File: src/rtl/uart_pkg.sv
// Shared definitions for the UART transmit path: FSM encoding, default baud divisor,
// and serial line levels.
package uart_pkg;

    typedef enum logic [2:0] {
        IDLE   = 3'd0,
        START  = 3'd1,
        DATA   = 3'd2,
        PARITY = 3'd3,
        STOP   = 3'd4
    } tx_state_t;

    // 115200 baud from a 50 MHz clock
    localparam int CLKS_PER_BIT_DEFAULT = 434;

    localparam logic MARK  = 1'b1;
    localparam logic SPACE = 1'b0;

endpackage

File: src/rtl/baud_tick_gen.sv
// Free-running bit-period timer: tick is high on the last cycle of every bit period.
// A synchronous clear holds the count at zero so a frame can restart the period.
module baud_tick_gen #(
    parameter int CLKS_PER_BIT = 434
) (
    input  logic clk,
    input  logic s_reset,
    input  logic clear,
    output logic tick
);

    localparam int            CW   = $clog2(CLKS_PER_BIT);
    localparam logic [CW-1:0] LAST = CW'(CLKS_PER_BIT - 1);

    logic [CW-1:0] count;

    always_ff @(posedge clk) begin
        if (s_reset || clear) begin
            count <= '0;
        end else if (count == LAST) begin
            count <= '0;
        end else begin
            count <= count + CW'(1);
        end
    end

    assign tick = (count == LAST);

endmodule

File: src/rtl/uart_tx_ctrl.sv
// UART transmit sequencer: start bit, LSB-first data, optional even parity, stop bits.
// Define UART_TX_PARITY_EN to insert the parity bit after the data bits.
module uart_tx_ctrl
    import uart_pkg::*;
#(
    parameter int CLKS_PER_BIT = CLKS_PER_BIT_DEFAULT,
    parameter int DATA_BITS    = 8,
    parameter int STOP_BITS    = 1
) (
    input  logic                 clk,
    input  logic                 s_reset,
    input  logic [DATA_BITS-1:0] tx_data,
    input  logic                 tx_valid,
    output logic                 tx_ready,
    output logic                 tx,
    output logic                 busy,
    output logic                 tx_done
);

    localparam logic [2:0] LAST_IDX  = 3'(DATA_BITS - 1);
    localparam logic       LAST_STOP = 1'(STOP_BITS - 1);

    tx_state_t            state, state_next;
    logic [DATA_BITS-1:0] shift, shift_next;
    logic [2:0]           idx, idx_next;
    logic                 stop_cnt, stop_next;
    logic                 tx_next;
    logic                 done_next;
    logic                 tick;
    logic                 clear;

    // Timer only runs inside a frame, so every frame starts on a fresh bit period.
    assign clear = (state == IDLE);

    baud_tick_gen #(
        .CLKS_PER_BIT(CLKS_PER_BIT)
    ) u_tick (
        .clk    (clk),
        .s_reset(s_reset),
        .clear  (clear),
        .tick   (tick)
    );

`ifdef UART_TX_PARITY_EN
    logic parity_bit;

    always_ff @(posedge clk) begin
        if (state == IDLE && tx_valid) begin
            parity_bit <= ^tx_data;
        end
    end
`endif

    always_comb begin
        state_next = state;
        shift_next = shift;
        idx_next   = idx;
        stop_next  = stop_cnt;
        tx_next    = tx;
        done_next  = 1'b0;
        case (state)
            IDLE: begin
                tx_next = MARK;
                if (tx_valid) begin
                    state_next = START;
                    shift_next = tx_data;
                    idx_next   = '0;
                    stop_next  = 1'b0;
                    tx_next    = SPACE;
                end
            end
            START: begin
                if (tick) begin
                    state_next = DATA;
                    tx_next    = shift[0];
                    shift_next = shift >> 1;
                end
            end
            DATA: begin
                if (tick) begin
                    if (idx == LAST_IDX) begin
`ifdef UART_TX_PARITY_EN
                        state_next = PARITY;
                        tx_next    = parity_bit;
`else
                        state_next = STOP;
                        tx_next    = MARK;
`endif
                    end else begin
                        tx_next    = shift[0];
                        shift_next = shift >> 1;
                        idx_next   = idx + 3'd1;
                    end
                end
            end
            PARITY: begin
`ifdef UART_TX_PARITY_EN
                if (tick) begin
                    state_next = STOP;
                    tx_next    = MARK;
                end
`else
                state_next = IDLE;
                tx_next    = MARK;
`endif
            end
            STOP: begin
                if (tick) begin
                    if (stop_cnt == LAST_STOP) begin
                        state_next = IDLE;
                        done_next  = 1'b1;
                    end else begin
                        stop_next = stop_cnt + 1'b1;
                    end
                end
            end
            default: begin
                state_next = IDLE;
                tx_next    = MARK;
            end
        endcase
    end

    always_ff @(posedge clk) begin
        if (s_reset) begin
            state    <= IDLE;
            idx      <= '0;
            stop_cnt <= 1'b0;
            tx       <= MARK;
            tx_done  <= 1'b0;
        end else begin
            state    <= state_next;
            idx      <= idx_next;
            stop_cnt <= stop_next;
            tx       <= tx_next;
            tx_done  <= done_next;
        end
    end

    always_ff @(posedge clk) begin
        shift <= shift_next;
    end

    assign tx_ready = (state == IDLE);
    assign busy     = ~tx_ready;

endmodule

File: config.mk
export PLATFORM = ihp-sg13g2
export DESIGN_NAME = uart_tx_ctrl
export DESIGN_NICKNAME = d
export VERILOG_FILES = /design/src/rtl/uart_pkg.sv /design/src/rtl/baud_tick_gen.sv /design/src/rtl/uart_tx_ctrl.sv
export SDC_FILE = /design/constraint.sdc
export NUM_CORES = 1
export LEC_CHECK = 0
export BUFFER_PORTS_ARGS = -buffer_cell sg13g2_buf_2
export CAP_MARGIN = 20
export CORE_MARGIN = 17
export CORE_UTILIZATION = 30
export CTS_CLUSTER_SIZE = 6
export DETAILED_ROUTE_END_ITERATION = 6
export GPL_TIMING_DRIVEN = 0
export SETUP_SLACK_MARGIN = 0.05
export SLEW_MARGIN = 20
export SYNTH_ARGS = -nofsm -noshare
export SYNTH_HDL_FRONTEND = slang
export SYNTH_SLANG_ARGS = --single-unit
export TNS_END_PERCENT = 50
File: constraint.sdc
create_clock -name clk -period 1.1 [get_ports clk]
set_input_delay 0.11 -clock clk [delete_from_list [all_inputs] [get_ports clk]]
set_output_delay 0.11 -clock clk [all_outputs]
set_load 0.005 [all_outputs]
File: ihp-sg13g2_excerpts/config.mk
# Excerpt of ihp-sg13g2/config.mk
# A value set with ?= is a default, which the design's own settings replace.
export DONT_USE_CELLS += \
sg13g2_lgcp_1 \
sg13g2_sighold \
sg13g2_slgcp_1 \
sg13g2_dfrbp_2
export MIN_ROUTING_LAYER    ?= Metal2
export MAX_ROUTING_LAYER    ?= Metal5
File: ihp-sg13g2_excerpts/tech.lef
# Excerpt of ihp-sg13g2/lef/sg13g2_tech.lef
LAYER Metal2
  TYPE ROUTING ;
  DIRECTION VERTICAL ;
  PITCH 0.48 ;
  WIDTH 0.20 ;
END Metal2
LAYER Metal3
  TYPE ROUTING ;
  DIRECTION HORIZONTAL ;
  PITCH 0.42 ;
  WIDTH 0.20 ;
END Metal3
LAYER Metal4
  TYPE ROUTING ;
  DIRECTION VERTICAL ;
  PITCH 0.48 ;
  WIDTH 0.20 ;
END Metal4
LAYER Metal5
  TYPE ROUTING ;
  DIRECTION HORIZONTAL ;
  PITCH 0.42 ;
  WIDTH 0.20 ;
END Metal5
# Excerpt of ihp-sg13g2/lef/sg13g2_stdcell.lef
SITE CoreSite
  CLASS CORE ;
  SIZE 0.48 BY 3.78 ;
END CoreSite
File: ihp-sg13g2_excerpts/setRC.tcl
# Excerpt of ihp-sg13g2/setRC.tcl
# Resistance in kohm and capacitance in pF, per um of wire. Final timing uses extracted values instead.
set_layer_rc -layer Metal2 -resistance 2.53519E-03 -capacitance 1.69121E-04
set_layer_rc -layer Metal3 -resistance 1.54329E-03 -capacitance 1.82832E-04
set_layer_rc -layer Metal4 -resistance 6.31424E-04 -capacitance 1.66454E-04
set_layer_rc -layer Metal5 -resistance 6.84051E-04 -capacitance 8.57431E-05
set_wire_rc -signal -resistance 2.07259E-03 -capacitance 1.73072E-04
set_wire_rc -clock -resistance 2.48603E-03 -capacitance 1.44812E-04
File: ihp-sg13g2_excerpts/cells.lib
/* An excerpt, not the whole library; the values are those that the flow read. Cells: for some kinds
   of gate, the type with the most total area after synthesis (run 1). It also covers part of the
   worst setup path after layout (run 1). Delay tables are given for some arcs of that path. Further
   tables are examples, with their first few index points only. Everything else is left out. */
/* ihp-sg13g2/lib/sg13g2_stdcell_typ_1p20V_25C.lib */
library (sg13g2_stdcell_typ_1p20V_25C) {
  delay_model : table_lookup;
  capacitive_load_unit (1,pf);
  leakage_power_unit : "1pW";
  time_unit : "1ns";
  voltage_unit : "1V";
  nom_temperature : 25;
  nom_voltage : 1.2;
  operating_conditions (sg13g2_stdcell_typ_1p20V_25C) {
    process : 1;
    temperature : 25;
    voltage : 1.2;
  }
  lu_table_template (TIMING_DELAY_7x7ds1) {
    variable_1 : input_net_transition;
    variable_2 : total_output_net_capacitance;
  }
  power_lut_template (passive_POWER_7x1ds1) {
    variable_1 : input_transition_time;
  }
  cell (sg13g2_and4_1) {
    area : 14.5152;
    pin (X) {
      direction : "output";
      function : "(A*B*C*D)";
      timing () {
        related_pin : "D";
        timing_sense : positive_unate;
        timing_type : combinational;
        cell_rise (TIMING_DELAY_7x7ds1) {
          index_1 ("0.0186, 0.0966, 0.174, 0.3294, 0.6408, 1.263, 2.5074");
          index_2 ("0.001, 0.0234, 0.039, 0.0648, 0.108, 0.18, 0.3");
          values ( \
            "0.139669, 0.222515, 0.268042, 0.340424, 0.460277, 0.659686, 0.992166", \
            "0.167619, 0.250848, 0.296248, 0.368772, 0.488779, 0.688332, 1.02136", \
            "0.188147, 0.272422, 0.317811, 0.390374, 0.51056, 0.710065, 1.04319", \
            "0.219707, 0.306693, 0.352879, 0.425586, 0.545731, 0.74549, 1.07782", \
            "0.266848, 0.358678, 0.406037, 0.478739, 0.599117, 0.799065, 1.13135", \
            "0.328531, 0.433812, 0.482444, 0.556144, 0.67682, 0.876498, 1.209", \
            "0.406744, 0.535035, 0.590055, 0.667628, 0.790693, 0.991839, 1.32368" \
          );
        }
      }
    }
    pin (A) {
      direction : "input";
      capacitance : 0.00236977;
      rise_capacitance : 0.0023564;
      fall_capacitance : 0.00238314;
    }
    pin (B) {
      direction : "input";
      capacitance : 0.00249579;
      rise_capacitance : 0.00253026;
      fall_capacitance : 0.00246131;
    }
    pin (C) {
      direction : "input";
      capacitance : 0.00249119;
      rise_capacitance : 0.00253497;
      fall_capacitance : 0.00244741;
    }
    pin (D) {
      direction : "input";
      capacitance : 0.00249915;
      rise_capacitance : 0.00255237;
      fall_capacitance : 0.00244592;
    }
  }
  cell (sg13g2_buf_4) {
    area : 14.5152;
    pin (X) {
      direction : "output";
      function : "A";
      timing () {
        related_pin : "A";
        timing_sense : positive_unate;
        timing_type : combinational;
        cell_fall (TIMING_DELAY_7x7ds1) {
          index_1 ("0.0186, 0.0966, 0.174, 0.3294, 0.6408, 1.263, 2.5074");
          index_2 ("0.001, 0.0936, 0.156, 0.2592, 0.432, 0.72, 1.2");
          values ( \
            "0.0624446, 0.126646, 0.162059, 0.219971, 0.3164, 0.47678, 0.744084", \
            "0.0998451, 0.165055, 0.200625, 0.258456, 0.354944, 0.515315, 0.782426", \
            "0.124525, 0.191821, 0.227359, 0.285247, 0.381483, 0.541902, 0.809068", \
            "0.159644, 0.231784, 0.267445, 0.325087, 0.421314, 0.581694, 0.848629", \
            "0.206049, 0.287523, 0.324136, 0.381138, 0.476863, 0.636349, 0.903047", \
            "0.260422, 0.356317, 0.393672, 0.451581, 0.546171, 0.704788, 0.970741", \
            "0.316414, 0.433542, 0.476436, 0.536923, 0.632485, 0.792146, 1.05667" \
          );
        }
      }
    }
    pin (A) {
      direction : "input";
      capacitance : 0.00370215;
      rise_capacitance : 0.0038592;
      fall_capacitance : 0.00354511;
    }
  }
  cell (sg13g2_dfrbpq_1) {
    area : 48.9888;
    cell_leakage_power : 510.516;
    pin (Q) {
      direction : "output";
      function : "IQ";
    }
    pin (CLK) {
      direction : "input";
      capacitance : 0.00276968;
      rise_capacitance : 0.00296935;
      fall_capacitance : 0.00253673;
      internal_power () {
        rise_power (passive_POWER_7x1ds1) {
          index_1 ("0.0186, 0.0966");
          values ( \
            "0.0110468, 0.0106605" \
          );
        }
      }
    }
    pin (D) {
      direction : "input";
      capacitance : 0.00141962;
      rise_capacitance : 0.00140953;
      fall_capacitance : 0.00142972;
    }
    pin (RESET_B) {
      direction : "input";
      capacitance : 0.00508666;
      rise_capacitance : 0.00509659;
      fall_capacitance : 0.00507838;
    }
    ff (IQ,IQN) {
      clear : "RESET_B'";
      clocked_on : "CLK";
      next_state : "D";
    }
  }
  cell (sg13g2_dfrbpq_2) {
    area : 50.8032;
    pin (Q) {
      direction : "output";
      function : "IQ";
      timing () {
        related_pin : "CLK";
        timing_sense : non_unate;
        timing_type : rising_edge;
        cell_rise (TIMING_DELAY_7x7ds1) {
          index_1 ("0.0186, 0.0966, 0.174, 0.3294, 0.6408, 1.263, 2.5074");
          index_2 ("0.001, 0.0468, 0.078, 0.1296, 0.216, 0.36, 0.6");
          values ( \
            "0.167479, 0.239245, 0.282804, 0.354412, 0.474129, 0.673521, 1.006", \
            "0.205028, 0.276785, 0.320311, 0.392013, 0.511729, 0.711206, 1.04357", \
            "0.230715, 0.302456, 0.345941, 0.417511, 0.537241, 0.736556, 1.0695", \
            "0.269105, 0.340814, 0.384362, 0.455974, 0.575667, 0.774967, 1.10725", \
            "0.3243, 0.396061, 0.439583, 0.511148, 0.630938, 0.830225, 1.16242", \
            "0.400433, 0.47233, 0.515871, 0.587529, 0.707205, 0.906748, 1.23883", \
            "0.502744, 0.575123, 0.618683, 0.690349, 0.810033, 1.00941, 1.34157" \
          );
        }
      }
    }
    pin (CLK) {
      direction : "input";
      capacitance : 0.00277906;
      rise_capacitance : 0.00297907;
      fall_capacitance : 0.00254571;
    }
    pin (D) {
      direction : "input";
      capacitance : 0.00142328;
      rise_capacitance : 0.00141333;
      fall_capacitance : 0.00143324;
    }
    pin (RESET_B) {
      direction : "input";
      capacitance : 0.00513072;
      rise_capacitance : 0.00514108;
      fall_capacitance : 0.00512209;
    }
    ff (IQ,IQN) {
      clear : "RESET_B'";
      clocked_on : "CLK";
      next_state : "D";
    }
  }
  cell (sg13g2_mux2_1) {
    area : 18.144;
    cell_leakage_power : 246.339;
    pin (X) {
      direction : "output";
      function : "(!S*A0)+(S*A1)";
    }
    pin (A0) {
      direction : "input";
      capacitance : 0.00278055;
      rise_capacitance : 0.00282301;
      fall_capacitance : 0.00273808;
    }
    pin (A1) {
      direction : "input";
      capacitance : 0.00288461;
      rise_capacitance : 0.0029269;
      fall_capacitance : 0.00284232;
    }
    pin (S) {
      direction : "input";
      capacitance : 0.00505031;
      rise_capacitance : 0.00509659;
      fall_capacitance : 0.00500403;
    }
  }
  cell (sg13g2_nor2_1) {
    area : 7.2576;
    cell_leakage_power : 82.9235;
    pin (Y) {
      direction : "output";
      function : "!(A+B)";
    }
    pin (A) {
      direction : "input";
      capacitance : 0.00304068;
      rise_capacitance : 0.00301218;
      fall_capacitance : 0.00306918;
    }
    pin (B) {
      direction : "input";
      capacitance : 0.00291906;
      rise_capacitance : 0.00299277;
      fall_capacitance : 0.00284534;
    }
  }
}
### After elaboration in Yosys (flattened, before gate mapping)

Cells that the tools add are included.

* register bits after elaboration: 26
* word-level logic and storage cells: 63

* add/subtract/negate cells: 3
* eq/ne operators: 12
* mux-type cells: 26
* bitwise operators: 3
* reductions and logical operators: 12

Operators with widths (count)
* two-way mux 8 bit: 4
* two-way mux 3 bit: 9
* case mux 8 bit (3 select lines): 1
* != test 2 bit (second input constant): 7
* case mux 3 bit (4 select lines): 1
* adder 9 x 1 -> 9 bit (second input constant): 1
* == test 9 bit (second input constant): 1
* two-way mux 1 bit: 8
* == test 3 bit (second input constant): 2
* case mux 3 bit (2 select lines): 1
* AND reduction 3 bit: 2
* AND reduction 6 bit: 1
* AND reduction 5 bit: 1
* case mux 1 bit (4 select lines): 1
* AND reduction 4 bit: 1
* nonzero test 2 bit: 2
* adder 3 x 1 -> 3 bit (second input constant): 1
* == test 3 x 1 -> 1 bit (second input constant): 1
* == test 3 x 2 -> 1 bit (second input constant): 1
* logical NOT 3 bit: 1
* NOT 1 bit: 3
* nonzero test 3 bit: 1
* OR reduction 3 bit: 1
* case mux 1 bit (2 select lines): 1
* other kinds (3): 3

### Longest topological paths before layout

Gate-level depths: netlist (run 1).

* depth after elaboration: 4
* depth in mapped cells: 7
* depth with buffers taken out: 5

### Modules after synthesis

From an unflattened synthesis (run 1), not the netlist that was laid out.

* cells, all modules: 143
* area total of the unflattened synthesis: 2523.8 um^2

By module, submodules not included
* uart_tx_ctrl: times used 1, cells an instance 94, area an instance 1654.7 um^2, sequential area each 783.8 um^2
* baud_tick_gen: times used 1, cells an instance 49, area an instance 869.1 um^2, sequential area each 440.9 um^2

### Worst setup path after synthesis (run 1)

Ideal clock, no wire load.

* path type: reg2reg
* start point: register u_tick.count[7]
* end point: register state[2]
* library setup time: 0.118 ns
* arrival: 1.047 ns
* data required time: 0.982 ns
* setup slack: -0.065 ns
* cell stages (with the launch flop): 7
* path buffers: 1
* period minus slack after synthesis: 1.165 ns
* cell sequence: dfrbpq_1 -> and4_1 -> nand4_1 -> buf_4 -> a221oi_1 -> mux2_2 -> nor2_2

* cells in the longest elaborated chain, start to end: 3
* elaborated cells on any way between the ends: 5
* those cells by class: eq/ne: 4; reduce/logical: 1

RTL lines
* start, declared: line baud_tick_gen.sv:15 `logic [CW-1:0] count;`
* start signal, assigned: line baud_tick_gen.sv:23 `count <= count + CW'(1);`
* == test 9 bit (*): line baud_tick_gen.sv:27 `assign tick = (count == LAST);`
* != test 2 bit (no source line)
* AND reduction 6 bit (no source line) (*)
* end signal, assigned: line uart_tx_ctrl.sv:132 `state <= state_next;`
* end, declared: line uart_tx_ctrl.sv:23 `tx_state_t state, state_next;`

Mark *: on every way between the ends. The rest lies on a longest branch, timed or not.
A chain may end at the register's enable or synchronous reset.

### Worst setup path in the final report (run 1)

* start point: register u_tick.count[5]
* end point: register state[2]

Same word-level chain as after synthesis.

### Cells and area after synthesis (run 1), for the excerpt's cell types

Instances and area
* dfrbpq_1: count 25, area of all instances 1224.7 um^2
* mux2_1: count 15, area of all instances 272.2 um^2
* nor2_1: count 13, area of all instances 94.3 um^2
* buf_4: count 3, area of all instances 43.5 um^2
* and4_1: count 1, area of all instances 14.5 um^2
* other types (23): count 77, area of all instances 787.4 um^2
* total: count 134, area of all instances 2436.7 um^2

### Worst setup path after layout (run 1), arc by arc

Loads are pin plus wire capacitance. Wire resistance can move a delay away from a plain table lookup.

* path type: reg2reg
* clock arrival at the launching flip-flop: 0.1929 ns

Arcs
* dfrbpq_2: arc CLK -> Q, edges rise -> rise, wire delay to the input 0.0000 ns, slew at the input 0.0490 ns, fanout 2, load capacitance 0.0078 pF, arc delay 0.1927 ns
* and4_1: arc D -> X, edges rise -> rise, wire delay to the input 0.0001 ns, slew at the input 0.0309 ns, fanout 1, load capacitance 0.0044 pF, arc delay 0.1567 ns
* nand4_1: arc B -> Y, edges rise -> fall, wire delay to the input 0.0000 ns, slew at the input 0.0433 ns, fanout 1, load capacitance 0.0047 pF, arc delay 0.1094 ns
* buf_4: arc A -> X, edges fall -> fall, wire delay to the input 0.0000 ns, slew at the input 0.1003 ns, fanout 2, load capacitance 0.0124 pF, arc delay 0.1091 ns
* buf_8: arc A -> X, edges fall -> fall, wire delay to the input 0.0002 ns, slew at the input 0.0270 ns, fanout 4, load capacitance 0.0155 pF, arc delay 0.0721 ns
* a221oi_1: arc B1 -> Y, edges fall -> rise, wire delay to the input 0.0002 ns, slew at the input 0.0216 ns, fanout 2, load capacitance 0.0091 pF, arc delay 0.1694 ns
* buf_1: arc A -> X, edges rise -> rise, wire delay to the input 0.0001 ns, slew at the input 0.1768 ns, fanout 1, load capacitance 0.0091 pF, arc delay 0.1286 ns
* mux2_2: arc S -> X, edges rise -> fall, wire delay to the input 0.0001 ns, slew at the input 0.0501 ns, fanout 1, load capacitance 0.0066 pF, arc delay 0.1831 ns
* nor2_2: arc B -> Y, edges fall -> rise, wire delay to the input 0.0001 ns, slew at the input 0.0424 ns, fanout 1, load capacitance 0.0025 pF, arc delay 0.0423 ns

* arrival: 1.3572 ns
* data required time: 1.1807 ns
* setup slack: -0.1765 ns

==> results.md, run 1 <==
- Final worst setup slack: -0.176 ns
- Via Count: 1090
- Ys flop type: dfrbpq_1
- CP Launch Type: flop
- Post-synth top cells: 25 x dfrbpq_1, 15 x mux2_1, 13 x nor2_1
- Post-placement cell count: about 180
- Die area: 0.0154 mm2
- Sequential Power Share: 61.9%
- Antenna violations before repair: 0
- Clock transition at path regs: 0.05 ns
- Starting density of the core: a little under a third
- Clock sink total: 25
- Core area: ~0.0078 mm2
- Max-cap check violation count: 0
- Int Pwr: 1.97 mW
- Worst hold path class: input port to flop
- Fin Setup TNS: -0.802 ns
- Relative slew slack: 91.2%
- Comb power frac: a little under a quarter
- Total gr overflow: 0
- Cell taking the most area after synthesis: dfrbpq_1
- Post-Place Setup Slack: -0.308 ns
- Slew Limit Fails: 0
- Status: finished, violations left
- Num CTS Buffers: 5
- Area Growth Syn to Fin: 33.2%
- CTS tree: built
- Synth top area share: 50.3%
- Pwr per Cell Area: between 700 and 800 mW/mm2
- DR pass1 iterations: 4
- Final setup fails: 14
- Crit-path leading delay family: simple AND/OR/NAND/NOR gates
- Vias/cell: 5.29
- Site row count: 23
- PortBufs: 14
- CTS Hold Bufs: 0
- Crit path largest cell delay: 0.19 ns
- CP bufs+invs: 3
- Post-synthesis cell area: around 0.0024 mm2
- Die width: between 100 and 150 um
- Post-detail-place hpwl: 2730 um
- Antenna Cells: 0
- Clk pwr share: 15.1%
- Critical Path AT: between 1 and 1.5 ns
- Syn avg cell area: 18.2 um2
- IO Pins: 15
- Crit-path slowest cell: dfrbpq_2
- Sw Share: 19.4%
- Total power: between 2 and 2.5 mW
- Worst-path maximum fanout: 4
- Global-route wire length before repair: between 6000 and 7000 um
- WP data required: approximately 1.2 ns
- GRT Resource Usage Total: 3.52%
- Worst Skew: roughly 0.0063 ns
- Antenna-violating nets left: 0
- Clk buf depth: 2
- Period utilization: 116%
- Cell chain of the critical path: and4_1, nand4_1, buf_4, buf_8, a221oi_1, buf_1, mux2_2, nor2_2
- DRC: 0
- RePlAce Congestion: 0.462
- Multi-input logic area: 0.00112 mm2
- FMAX: about 800 MHz
- Worst setup EP type: flop
- Synth unique cells: 28
- Clock Tree Root: buf_4
- Share of layout cells above drive strength 1: between 20 and 30%
- Final hold slack: 0.0838 ns
- Hold Fails Final Rpt: 0
- Violated checks: negative setup slack
- # fillers: 485
- H-Tree Depth: 2
- Leading post-synthesis cells by cell area: dfrbpq_1 50%, mux2_1 11%, nor2_1 3.9%
- Final net count: 216
- Syn Inst Count: between 100 and 150
- FF+latch count, synth: 25
- Sequential fraction of the synthesis area: 50.3%
- Seq. cell area: 0.00124 mm2
- Number of global-route vias before repair: ~1100
- Pin count of the biggest net entering global routing: 9
- Tapcells: 0
- WS Path Type: flop to flop
- RSZ-0062 raised after global routing: true
- Iter 0 DRT Violations: 55
- Switching pwr: around 0.48 mW
- Final WL: about 4000 um
- Wire per inst: 19.1 um
- Worst-Skew Late Latency: 0.19 ns
- Final cell count without fillers: around 210
- VDD IR max: 10100 uV
- Count leader, synth: dfrbpq_1
- Min Tclk post-route: 1.28 ns
- Die height: 124 um
- Leakage: 304 nW
- Synth Warn #: 1
- Max-fanout violation count: 0
- Worst-Margin Slew: 0.222 ns
## metrics by stage
stage	utilization, %	instance area (um2)
2_1_floorplan	-	2630
3_3_place_gp	35.4	2760
3_5_place_dp	35.8	2800
4_1_cts	39.8	3100
5_1_grt	41.6	3250
6_report	41.6	3250
## cell usage in the layout, fill, tap and decap left out, types with 4 or more instances in the layout
master	instances
nand3_1	8
dfrbpq_2	7
mux2_1	15
buf_1	16
inv_1	12
nand2_1	6
buf_4	7
nor2_2	12
nor2_1	4
o21ai_1	10
xor2_1	5
tiehi	25
xnor2_1	5
dfrbpq_1	18
buf_2	18
a21oi_1	5
buf_8	9
## path summary, 6_finish.rpt
kind,slack [ns],from,to,depth (start not counted)
hold reg to reg,0.32,shift[4],shift[4],1
setup / recovery,-0.18,u_tick.count[5],state[2],8
hold / removal,0.08,s_reset,state[2],2
setup reg to reg,-0.18,u_tick.count[5],state[2],8
## state kept, by name (all words and copies together) (netlist names)
name / count
idx: 3
shift: 8
state: 3
tx: 1
tx_done: 1
u_tick.count: 9
## layer usage
metal,track usage [%],wire [um]
Metal3,5.30,1600
Metal4,0,93
Metal2,9.31,2230
Metal5,0,0
## worst reg2reg max path, stage delays in order (launching register included)
cell and delay [ns]:
dfrbpq_2 0.19, and4_1 0.16, nand4_1 0.11, buf_4 0.11, buf_8 0.07, a221oi_1 0.17, buf_1 0.13, mux2_2 0.18
nor2_2 0.04
## logic make-up (layout without fill, tap and decap cells)
logic type	Yosys count	count (layout)	share of synthesized area, %
AND/OR/NAND/NOR	46	46	17.1
flip-flops	25	25	50.3
AO/OA/AOI/OAI	21	21	8.94
multiplexers	16	16	12.0
buffers and inverters	15	63	5.44
XOR/XNOR	10	10	5.96
other	1	25	0.298
## cell type report
cell class / instances / area share, %
Clock inverter: 3 / 0.503
Sequential cell: 25 / 38.1
Timing Repair Buffer: 40 / 13.8
Multi-Input combinational cell: 93 / 34.6
Buffer: 6 / 3.63
Inverter: 9 / 1.51
Tie cell: 25 / 5.59
Clock buffer: 5 / 2.24
## power by group through the flow
stage	Combinational, mW	Sequential [mW]	Clock [mW]
after floorplan	0.369	1.51	0
after global placement	0.444	1.53	0
after detailed placement	0.455	1.53	0
after CTS	0.530	1.52	0.387
after global routing	0.613	1.53	0.420
final	0.564	1.51	0.370
## what timing repair did
action | CTS | global route
gates resized for setup | 26 | 13
endpoints found under the setup margin | 26 | 27
setup buffers | 15 | 6
hold endpoints to repair | 0 | 0
pin swaps | 17 | 12
cloned | 0 | 0
Note: power is estimated with default switching activity, not from simulation.
==> inputs of run 2 (changes only) <==
--- a/config.mk
+++ b/config.mk
@@ -7,6 +7,7 @@
 export LEC_CHECK = 0
 export BUFFER_PORTS_ARGS = -buffer_cell sg13g2_buf_2
 export CAP_MARGIN = 20
+export CORE_ASPECT_RATIO = 1.2
 export CORE_MARGIN = 17
 export CORE_UTILIZATION = 30
 export CTS_CLUSTER_SIZE = 6
==> results.md, run 2 (synthesis gave the netlist of run 1 again) <==
- Status: finished, violations left
- Violated checks: negative setup slack
- WP data required: 1.18 ns (about the same)
- Clk buf depth: 2 (unchanged)
- Period utilization: 116% (about the same)
- Site row count: 25 (+8.7%)
- GRT Resource Usage Total: 3.68% (+0.16 points)
- Max reg flops: 9 (unchanged)
- Placed Area: 0.00280 mm2 (unchanged)
- Crit-path slowest cell: dfrbpq_2
- Total gr overflow: 0 (unchanged)
- Total power: 2.44 mW (-0.49%)
- Slew Limit Fails: 0 (unchanged)
- Pin count of the biggest net entering global routing: 9 (unchanged)
- # fillers: 491 (+1.2%)
- Hold Fails Final Rpt: 0 (unchanged)
- Final WL: 3990 um (+1.4%)
- DR pass1 iterations: 4 (unchanged)
- Most flop-heavy register: u_tick.count
- Commonest non-fill, non-tap cells in the layout: 25 x tiehi, 17 x buf_2, 17 x dfrbpq_1, 15 x mux2_1, 14 x buf_1
- Most Used Layer, Global Route: Metal2
- Iter 0 DRT Violations: 68 (+24%)
- Clock Tree Root: buf_4
- Vias/cell: 5.17 (-2.3%)
- Grt Metal3 use: 5.28% (-0.018 points)
- Worst-Skew Late Latency: 0.20 ns (about the same)
- R2R setup slack: -0.18 ns (about the same)
- Worst hold path class: input port to flop
- Worst Skew: 0.00558 ns (-0.000726 ns)
- Largest regs: u_tick.count x9, shift x8
- CTS Hold Bufs: 0 (unchanged)
- FMAX: 783 MHz (about the same)
- VDD IR max: 5420 uV (-46%)
- Die area: 0.0154 mm2 (+0.16%)
- Cell chain of the critical path: and4_1, nand4_1, buf_4, buf_1, buf_8, buf_8, a21o_1, buf_8, mux2_1
- Worst-path maximum fanout: 8 (+4)
- Via Count: 1055 (-3.2%)
- Seq. cell area: 0.00124 mm2 (+0.15%)
- DRC: 0 (unchanged)
- IO Pins: 15 (unchanged)
- Post-Place Setup Slack: -0.346 ns (-0.0373 ns)
- Most Frequent Cell on Critical Path: buf_8
- Antenna Cells: 0 (unchanged)
- Num CTS Buffers: 5 (unchanged)
- Worst-Margin Slew: 0.228 ns (+0.00638 ns)
- Share of layout cells above drive strength 1: 25.0% (-3.6 points)
- Die width: 116 um (-6.3%)
- Most common cell after layout, fill and taps aside: tiehi
- Metal4 usage: 0% (unchanged)
- Min Tclk post-route: 1.28 ns (+0.0000120 ns)
- Crit path largest cell delay: 0.20 ns (about the same)
- Tapcells: 0 (unchanged)
- Antenna-violating nets left: 0 (unchanged)
- Leakage: 296 nW (-2.5%)
- Wire per inst: 19.5 um (+2.4%)
- Final net count: 214 (-0.93%)
- Final setup fails: 16 (+2)
- Relative slew slack: 90.9% (-0.25 points)
- Worst setup EP type: flop
- Multi-input logic area: 0.00109 mm2 (-2.9%)
- Global Route Metal2 Usage: 10.1% (+0.80 points)
- PortBufs: 14 (unchanged)
- CP Launch Type: flop
- Fin Setup TNS: -2.23 ns (-1.43 ns)
- RSZ-0062 raised after global routing: true
- Starting density of the core: 31.6% (+0.37 points)
- CP bufs+invs: 5 (+2)
- Final worst setup slack: -0.177 ns (-0.0000120 ns)
- Crit-path leading delay family: buffers and inverters
- Die height: 133 um (+6.9%)
- Critical Path AT: 1.36 ns (about the same)
- Number of global-route vias before repair: 1138 (+5.6%)
- Antenna violations before repair: 0 (unchanged)
- Pwr per Cell Area: 760 mW/mm2 (+0.75%)
- RePlAce Congestion: 0.455 (-1.7%)
- H-Tree Depth: 2 (unchanged)
- Post-detail-place hpwl: 2770 um (+1.2%)
- Global-route wire length before repair: 6420 um (+4.9%)
- Clock sink total: 25 (unchanged)
- Max-fanout violation count: 0 (unchanged)
- Clock transition at path regs: 0.05 ns (about the same)
- Core area: 0.00771 mm2 (-1.2%)
- Area Growth Syn to Fin: 31.6%
- WS Path Type: flop to flop
- Max-cap check violation count: 0 (unchanged)
- Post-Layout Inst Area: 0.00321 mm2 (-1.2%)
- CTS tree: built
run 2: area by class of cell:
| class | count | share of cell area [%] |
|---|---|---|
| Sequential cell | 25 | 38.7 |
| Multi-Input combinational cell | 93 | 34.0 |
| Timing Repair Buffer | 38 | 14.1 |
| Tie cell | 25 | 5.66 |
| Buffer | 6 | 3.23 |
| Clock buffer | 5 | 2.26 |
| Inverter | 9 | 1.53 |
| Clock inverter | 3 | 0.509 |
run 2: final timing paths:
kind                   start        to  depth (start not counted)
max          u_tick.count[7]  shift[3]                          9
min                  s_reset  state[0]                          2
max reg2reg  u_tick.count[7]  shift[3]                          9
min reg2reg           idx[2]    idx[2]                          2
run 2: per-layer routing:
metal | vias to the layer above | wire length [um]
Metal3 | 19 | 1450
Metal4 | 0 | 89
Metal1 | 598 | -
Metal2 | 438 | 2440
Metal5 | - | 0
run 2: what timing repair did:
item / in CTS / in global routing
cloned: 0 / 0
setup buffers: 16 / 4
pin swaps: 10 / 7
setup endpoints to repair: 25 / 27
gates resized for setup: 22 / 12
run 2: through the flow:
stage                     hold slack [ns]  std cells  utilization, %
after floorplan                     0.163        158               -
after global placement              0.289        172            35.8
after detailed placement            0.291        177            36.3
after CTS                          0.0780        201            40.4
after global routing               0.0808        204            41.6
final                              0.0852        204            41.6
run 2: where the power goes:
group,total (mW),internal [mW],switching (mW)
Clock,0.383,0.176,0.207
Sequential,1.52,1.45,0.0671
Combinational,0.538,0.332,0.206
run 2: worst register-to-register path, stage by stage (launching register included):
cell and delay (ns):
dfrbpq_2 0.20, and4_1 0.16, nand4_1 0.13, buf_4 0.11, buf_1 0.08, buf_8 0.08, buf_8 0.07, a21o_1 0.12
buf_8 0.09, mux2_1 0.13
